$ cat src/rtl/commit_unit.sv
// commit_unit: applies ROB commits to the register file, fetch redirect and a store buffer.
// Optional COMMIT_INSTRET_EN adds a 64-bit retired-instruction counter on instret_o.
module commit_unit #(
  parameter int unsigned SB_DEPTH = 4
) (
  input  logic        clk_i,
  input  logic        rstn_i,
  input  logic        commit_valid_i,
  input  logic [31:0] commit_pc_i,
  input  logic [31:0] commit_instr_i,
  input  logic [4:0]  commit_rd_addr_i,
  input  logic [31:0] commit_result_i,
  input  logic        commit_write_enable_i,
  input  logic        commit_store_to_mem_i,
  input  logic [31:0] commit_new_pc_i,
  input  logic        commit_branch_taken_i,
  output logic        commit_ready_o,
  output logic        rf_we_o,
  output logic [4:0]  rf_waddr_o,
  output logic [31:0] rf_wdata_o,
  output logic        redirect_valid_o,
  output logic [31:0] redirect_pc_o,
  output logic        dmem_req_o,
  input  logic        dmem_gnt_i,
  output logic [31:0] dmem_addr_o,
  output logic [31:0] dmem_wdata_o,
  output logic [3:0]  dmem_be_o,
  output logic        sb_empty_o,
  output logic        misaligned_o,
  output logic [63:0] instret_o
);

  localparam int unsigned PW = $clog2(SB_DEPTH);
  localparam int unsigned CW = PW + 1;
  localparam logic [CW-1:0] DEPTH_C = CW'(SB_DEPTH);

  typedef struct packed {
    logic [31:0] addr;
    logic [31:0] wdata;
    logic [3:0]  be;
  } sb_entry_t;

  typedef enum logic {
    S_IDLE,
    S_REQ
  } state_e;

  state_e     state_q;
  state_e     state_d;
  sb_entry_t  sb_q [SB_DEPTH];
  logic [PW-1:0] head_q;
  logic [PW-1:0] tail_q;
  logic [CW-1:0] count_q;
  logic [CW-1:0] count_n;
  logic       mis_q;

  logic [2:0]  funct3;
  logic [1:0]  lo;
  logic [31:0] sdata;
  logic        is_sb;
  logic        is_sh;
  sb_entry_t   st_entry;
  sb_entry_t   head_entry;
  logic        st_mis;
  logic        st_commit;
  logic        push;
  logic        pop;

  logic unused_bits;
  assign unused_bits = ^{commit_pc_i,
                         commit_instr_i[31:15],
                         commit_instr_i[11:0]};

  assign funct3 = commit_instr_i[14:12];
  assign lo     = commit_result_i[1:0];
  assign sdata  = commit_new_pc_i;
  assign is_sb  = (funct3 == 3'b000);
  assign is_sh  = (funct3 == 3'b001);

  // Register-file write and fetch redirect straight off the commit bus
  always_comb begin
    rf_we_o          = commit_valid_i
                     & commit_write_enable_i
                     & (commit_rd_addr_i != 5'd0);
    rf_waddr_o       = commit_valid_i ? commit_rd_addr_i : 5'd0;
    rf_wdata_o       = commit_valid_i ? commit_result_i : 32'd0;
    redirect_valid_o = commit_valid_i & commit_branch_taken_i;
    redirect_pc_o    = redirect_valid_o ? commit_new_pc_i : 32'd0;
  end

  // Lane-align store data, build byte enables, flag misalignment
  always_comb begin
    st_entry      = '0;
    st_mis        = 1'b0;
    st_entry.addr = {commit_result_i[31:2], 2'b00};
    unique case (1'b1)
      is_sb: begin
        st_entry.be    = 4'b0001 << lo;
        st_entry.wdata = {4{sdata[7:0]}};
      end
      is_sh: begin
        st_entry.be    = 4'b0011 << {lo[1], 1'b0};
        st_entry.wdata = {2{sdata[15:0]}};
        st_mis         = lo[0];
      end
      default: begin
        st_entry.be    = 4'hF;
        st_entry.wdata = sdata;
        st_mis         = (lo != 2'b00);
      end
    endcase
  end

  assign commit_ready_o = (count_q < DEPTH_C);
  assign st_commit      = commit_valid_i & commit_store_to_mem_i;
  assign push           = st_commit & ~st_mis & commit_ready_o;
  assign pop            = (state_q == S_REQ) & dmem_gnt_i;

  // Occupancy after this cycle's push/pop
  always_comb begin
    count_n = count_q;
    if (push && !pop) begin
      count_n = count_q + 1'b1;
    end else if (!push && pop) begin
      count_n = count_q - 1'b1;
    end
  end

  // Store buffer storage, pointers and occupancy
  always_ff @(posedge clk_i or negedge rstn_i) begin
    if (!rstn_i) begin
      head_q  <= '0;
      tail_q  <= '0;
      count_q <= '0;
      for (int i = 0; i < int'(SB_DEPTH); i++) begin
        sb_q[i] <= '0;
      end
    end else begin
      if (push) begin
        sb_q[tail_q] <= st_entry;
        tail_q       <= tail_q + 1'b1;
      end
      if (pop) begin
        head_q <= head_q + 1'b1;
      end
      count_q <= count_n;
    end
  end

  // Drain FSM state register
  always_ff @(posedge clk_i or negedge rstn_i) begin
    if (!rstn_i) begin
      state_q <= S_IDLE;
    end else begin
      state_q <= state_d;
    end
  end

  // Drain FSM: request whenever the buffer will hold a store
  always_comb begin
    state_d = state_q;
    unique case (state_q)
      S_IDLE: begin
        if (count_n != '0) begin
          state_d = S_REQ;
        end
      end
      S_REQ: begin
        if (count_n == '0) begin
          state_d = S_IDLE;
        end
      end
      default: state_d = S_IDLE;
    endcase
  end

  assign head_entry   = sb_q[head_q];
  assign dmem_req_o   = (state_q == S_REQ);
  assign dmem_addr_o  = dmem_req_o ? head_entry.addr : 32'd0;
  assign dmem_wdata_o = dmem_req_o ? head_entry.wdata : 32'd0;
  assign dmem_be_o    = dmem_req_o ? head_entry.be : 4'd0;
  assign sb_empty_o   = (count_q == '0) & (state_q == S_IDLE);

  // One-cycle pulse for a dropped misaligned store
  always_ff @(posedge clk_i or negedge rstn_i) begin
    if (!rstn_i) begin
      mis_q <= 1'b0;
    end else begin
      mis_q <= st_commit & st_mis;
    end
  end

  assign misaligned_o = mis_q;

`ifdef COMMIT_INSTRET_EN
  logic [63:0] instret_q;

  // Retired-instruction counter, wraps naturally
  always_ff @(posedge clk_i or negedge rstn_i) begin
    if (!rstn_i) begin
      instret_q <= 64'd0;
    end else if (commit_valid_i) begin
      instret_q <= instret_q + 64'd1;
    end
  end

  assign instret_o = instret_q;
`else
  assign instret_o = 64'd0;
`endif

  store_needs_room: assert property (
    @(posedge clk_i) disable iff (!rstn_i)
    !(commit_valid_i && commit_store_to_mem_i && !commit_ready_o)
  );

endmodule

$ cat config.mk
export PLATFORM = asap7
export DESIGN_NAME = commit_unit
export DESIGN_NICKNAME = d
export VERILOG_FILES = /design/src/rtl/commit_unit.sv
export SDC_FILE = /design/constraint.sdc
export NUM_CORES = 1
export LEC_CHECK = 0
export BUFFER_PORTS_ARGS = -buffer_cell BUFx2_ASAP7_75t_R
export CAP_MARGIN = 20
export CORE_MARGIN = 1.2
export CORE_UTILIZATION = 40
export CORNER = BC
export CTS_CLUSTER_SIZE = 12
export DETAILED_ROUTE_END_ITERATION = 10
export PLACE_DENSITY = 0.61
export SETUP_SLACK_MARGIN = 20.0
export SYNTH_ARGS = -nofsm -noshare
export SYNTH_HDL_FRONTEND = slang
export SYNTH_SLANG_ARGS = --single-unit
$ cat constraint.sdc
# times in ps, capacitances in fF
create_clock -name clk_i -period 260 [get_ports clk_i]
set_input_delay 26 -clock clk_i [delete_from_list [all_inputs] [get_ports clk_i]]
set_output_delay 26 -clock clk_i [all_outputs]
set_load 0.5 [all_outputs]
Word-level counts from Yosys, hierarchy flattened
Index checks and enable logic that the tools add are counted.
{ "word_totals": {"regBits": 281, "in_bits": 140, "output_inout_bits": 207, "word_cells": 71} }
{ "classes": {"addsub": 4, "order_cmp": 4, "eq_ne": 1, "n_shift": 2, "muxes": 19, "bitwise_logic": 13, "n_reduce_logical": 11} }
{ "op_table": {"columns": ["cell", "count"], "rows": [
  ["272-bit bitwise mux", 1],
  ["68-bit two-way mux", 3],
  ["68-bit binary-select mux with 2-bit select", 1],
  ["68-bit demux with 2-bit select", 1],
  ["32-bit two-way mux", 4],
  ["36-bit case mux with 2 select lines", 1],
  ["1-bit AND", 9],
  ["3-bit zero test", 3],
  ["3-bit >= comparator (second input constant)", 2],
  ["3-bit two-way mux", 2],
  ["2-bit inverter with 3-bit output", 2],
  ["5-bit two-way mux", 1],
  ["5-bit nonzero test", 1],
  ["2-bit by 1-bit adder with 2-bit output (second input constant)", 2],
  ["4-bit two-way mux", 1],
  ["1-bit case mux with 2 select lines", 2],
  ["1-bit by 2-bit left shift with 4-bit output (first input constant)", 1],
  ["2-bit by 2-bit left shift with 4-bit output (first input constant)", 1],
  ["3-bit by 1-bit adder with 3-bit output (second input constant)", 1],
  ["3-bit by 1-bit == test with 1-bit output (second input constant)", 1],
  ["1-bit logical AND", 3],
  ["3-bit by 1-bit less-than comparator with 1-bit output (second input constant)", 1],
  ["3-bit less-than comparator (second input constant)", 1],
  ["3-bit nonzero test", 1],
  ["other kinds (5)", 8]
]} }

Logic depth before layout (Yosys ltp)
{ "depth": {"ltp_word": 12, "depth_mapped": 8, "mapped_depth_nobuf": 4} }

Worst setup path before layout
No wires, ideal clock.
{ "synth_timing": {"path_kind": "reg-to-reg", "startpoint": "register count_q[2]", "endpoint": "register sb_q[1] in the netlist's numbering", "arrival_ps": 178.0, "required_ps": 245.4, "slack_ps": 67.3, "stages_incl_launch_ff": 6, "path_buffers": 2, "period_less_slack_ps": 192.7, "cell_sequence": "DFFASRHQNx1 AND3x4 AND5x1 BUFx2 BUFx3 OA21x2"} }
{ "synth_via": {"elab_chain_cells": 2} }
{ "synth_rtl": {"columns": ["item", "line_no", "source"], "rows": [
  ["from (decl)", "53", "logic [CW-1:0] count_q;"],
  ["from (signal assigned)", "146", "count_q <= count_n;"],
  ["3-bit less-than comparator", "114", "assign commit_ready_o = (count_q < DEPTH_C);"],
  ["1-bit AND", "116", "assign push = st_commit & ~st_mis & commit_ready_o;"],
  ["to (signal, indexed assignment)", "140", "sb_q[tail_q] <= st_entry;"],
  ["to (decl)", "50", "sb_entry_t sb_q [SB_DEPTH];"]
]} }
No other way between the ends.
A chain may end at the register's enable or synchronous reset.

Worst setup path in the final report
{ "layout_timing": {"startpoint": "register head_q[0]", "endpoint": "output port dmem_wdata_o[30]"} }
{ "layout_via": {"elab_chain_cells": 5} }
{ "layout_rtl": {"columns": ["item", "line_no", "source"], "rows": [
  ["from (decl)", "51", "logic [PW-1:0] head_q;"],
  ["from (signal assigned)", "144", "head_q <= head_q + 1'b1;"],
  ["2-bit inverter with 3-bit output (implied by the code)", "177", "assign head_entry = sb_q[head_q];"],
  ["68-bit binary-select mux with 2-bit select", "177", null],
  ["68-bit two-way mux (implied by the code) (2 in a row)", "177", null],
  ["32-bit two-way mux", "180", "assign dmem_wdata_o = dmem_req_o ? head_entry.wdata : 32'd0;"],
  ["to (decl)", "26", "output logic [31:0] dmem_wdata_o,"]
]} }
No other way between the ends. The select of a mux whose other input is x is not followed.

==> key figures <==
Logic synthesis
  – FF+latch count, synth: 273
  – Async set-reset flop share out of synthesis: 100%
  – Syn Std Cell Area: ~220 sq um
  – Share of the synthesized area in the top cell type: 46.0%
  – Post-synth top area cell: DFFASRHQNx1
  – Synth Warn #: 1
  – Mapped Avg Cell Area: 0.136 sq um
  – Distinct cells, synth: 32
  – Commonest cells post-synth: DFFASRHQNx1 (273), NAND2x1 (260), OA21x2 (195)
  – Top cells by area, synth: DFFASRHQNx1 (46%), NAND2x1 (10%), OA21x2 (8.9%)
  – Top-count cell post-synth: DFFASRHQNx1
  – Seq/Total Area, Yosys: between 40% and 50%
  – Synth Flop Type: DFFASRHQNx1
  – Mapped Cells: 1654

STA
  – Max_slew headroom: a little over half
  – FMAX: 3770 MHz
  – Final setup viols: 49
  – Slew Limit Fails: 0
  – Worst setup margin: -5.30 ps
  – Setup TNS: -132 ps
  – Worst-Margin Slew: between 100 and 150 ps
  – Setup Skew: between 8 and 9 ps
  – RSZ-0062 raised after global routing: yes
  – Fin crit share: 102%
  – Tmin final: 265 ps
  – Final Hold Vio Count: 0

Clock network
  – Worst-skew pair later-pin latency: 72 ps
  – Reg clk slew, reported paths: between 9 and 10 ps
  – Root buffer cell: BUFx8
  – Clk sink count: 273
  – Clock Path Buffers: 3
  – H-tree Lvls: 1
  – CTS tree: built
  – Number of buffers created by CTS: 26

Global routing
  – Grt total ovfl: 0
  – Largest net degree at the start of global routing: 75
  – Vias in the first global route: 15800
  – Overall routing resource usage: 9.97%
  – First-pass GRT wire length: 8720 um

Critical path
  – CP max stage delay: 42 ps
  – Crit-path slowest cell: DFFASRHQNx1
  – Cells along the critical path: BUFx6f -> BUFx12f -> BUFx12f -> NAND2x1 -> OA211x2 -> OA21x2 -> BUFx3
  – Reg2reg setup slack: 27 ps
  – Worst EP required: 234 ps
  – Reg2reg path depth: 5
  – Crit path DAT: 239 ps
  – Crit-path most repeated cell: BUFx12f
  – CP Max Fanout: 21
  – Critical path class: register to output port
  – Critical Path End Type: output port
  – CP Launch Type: register

Placed design
  – Gpl congestion: ~0.56
  – IO Port Bufs: 219
  – Placed Cells: about 2200
  – DP HPWL: 3490 um

Status
  – Failing checks: negative setup slack
  – Status: finished with violations

Detailed routing
  – DR WL/cell: 2.39 um
  – DR vias: 17300
  – Starting DRT DRC Count: between 300 and 400
  – Final WL: 5870 um
  – Antenna Nets Post-Route: 0
  – DRC: 0
  – DR vias/cell: 7.04
  – First drt pass iteration count: 6

Floorplanning
  – Initial Util: 40.5%
  – Rows: 87
  – Die width: 26.1 um
  – Total Die Area: 682 sq um
  – Core area: 556 sq um
  – IO Count: between 300 and 400
  – Die Ht: approximately 26 um

Final layout
  – Layout cell share with drive strength beyond 1: 41.9%
  – Diodes inserted: 0
  – Layout overhead on the synthesized area: 24.1%
  – Nets: 2422
  – Post-layout util: 50.2%
  – Fillcell total: 2864
  – Cell Count, Final, Fillers Out: 2456

Power and ir drop
  – LEAKAGE: ~160 nW
  – Pwr dens: about 32000 nW/um^2
  – Peak supply drop: 7.90 mV

Worst hold path
  – Min-delay worst type: primary input to asynchronous set/reset pin

Job
  – Max Cap Violations: 0
[layout by cell type, fill, tap and decap left out, types with 57 or more instances in the layout]
cell type / n
NOR2x1: 94
TIELOx1: 66
OA211x2: 133
BUFx3: 57
INVx1: 142
DFFASRHQNx1: 273
TIEHIx1: 273
AND2x2: 119
NAND2x1: 253
OA21x2: 195
AO21x1: 172
BUFx2: 346
[timing repair]
item	4_1_cts	5_1_grt
hold buffers	165	0
setup endpoints to repair	66	76
setup buffers	5	5
gates resized for setup	86	34
pin swaps	1	14
endpoints found under the hold margin	249	0
gates cloned	14	6
[power by group]
| group | switching, mW | internal [mW] |
|---|---|---|
| logic | 1.73 | 2.66 |
| clock network | 0.606 | 0.922 |
| registers | 0.507 | 2.62 |
| total | 2.84 | 6.20 |
[metal layers]
metal	routed length (um)	vias up	global-route usage, %	part of all wire (%)
M4	590	246	2.03	10
M7	0	-	0	0
M5	252	0	2.47	4.3
M2	2090	9585	22.7	36
M3	2930	1190	21.3	50
M6	0	0	0	0
M1	-	6260	-	-
[per-stage QoR]
stage               area, sq um  setup slack (ps)  hold slack (ps)  total power, mW
finish                      279             -5.30            0.215             9.05
global placement            251              37.9             37.0             6.91
global route                279             -12.8             1.80             9.37
detailed placement          251              37.0             37.8             6.94
CTS                         276             -4.49            0.243             8.97
floorplan                   240              67.3             9.10             6.16
[registers in the layout, summed over array words and instances, names as in the netlist]
name / flops
head_q: 2
misaligned_o: 1
tail_q: 2
dmem_req_o: 1
count_q: 3
sb_q: 264
[logic make-up (layout without fill, tap and decap cells)]
group                  count (synthesis)  after routing  share of synthesized area [%]
AND/OR/NAND/NOR                      526            526                           20.7
buffers and inverters                336            627                           9.70
flip-flops                           273            273                           46.0
AO/OA/AOI/OAI                        511            511                           23.2
XOR/XNOR                               6              6                          0.428
other                                  2            339                         0.0389
[final cells by class]
class,instances,area [sq um],share of cell area (%)
flip-flops and latches,273,103,37.1
multi-input cells,1043,100,35.9
repair buffers,456,40.7,14.6
tie cells,339,14.8,5.31
clock buffers,28,8.46,3.03
inverters,143,6.27,2.25
well taps,174,5.07,1.82
[final timing paths]
check / from / to
setup / recovery: head_q[0]$_DFFE_PN0P_ / dmem_wdata_o[30]
hold / removal: rstn_i / sb_q[258]$_DFFE_PN0P_
setup reg to reg: count_q[2]$_DFF_PN0_ / sb_q[142]$_DFFE_PN0P_
hold reg to reg: sb_q[46]$_DFFE_PN0P_ / sb_q[46]$_DFFE_PN0P_
max in group asynchronous: rstn_i / sb_q[58]$_DFFE_PN0P_
min in group clk_i: commit_new_pc_i[24] / sb_q[232]$_DFFE_PN0P_
[critical path: cells and delay by family (launching register included)]
family | cells | cell delay [ps]
DFF | 1 | 42
buffers and inverters | 4 | 67
and+or+nand+nor | 1 | 7
AOI/OAI and AO/OA | 2 | 43
Note: power is estimated with default switching activity, not from simulation.
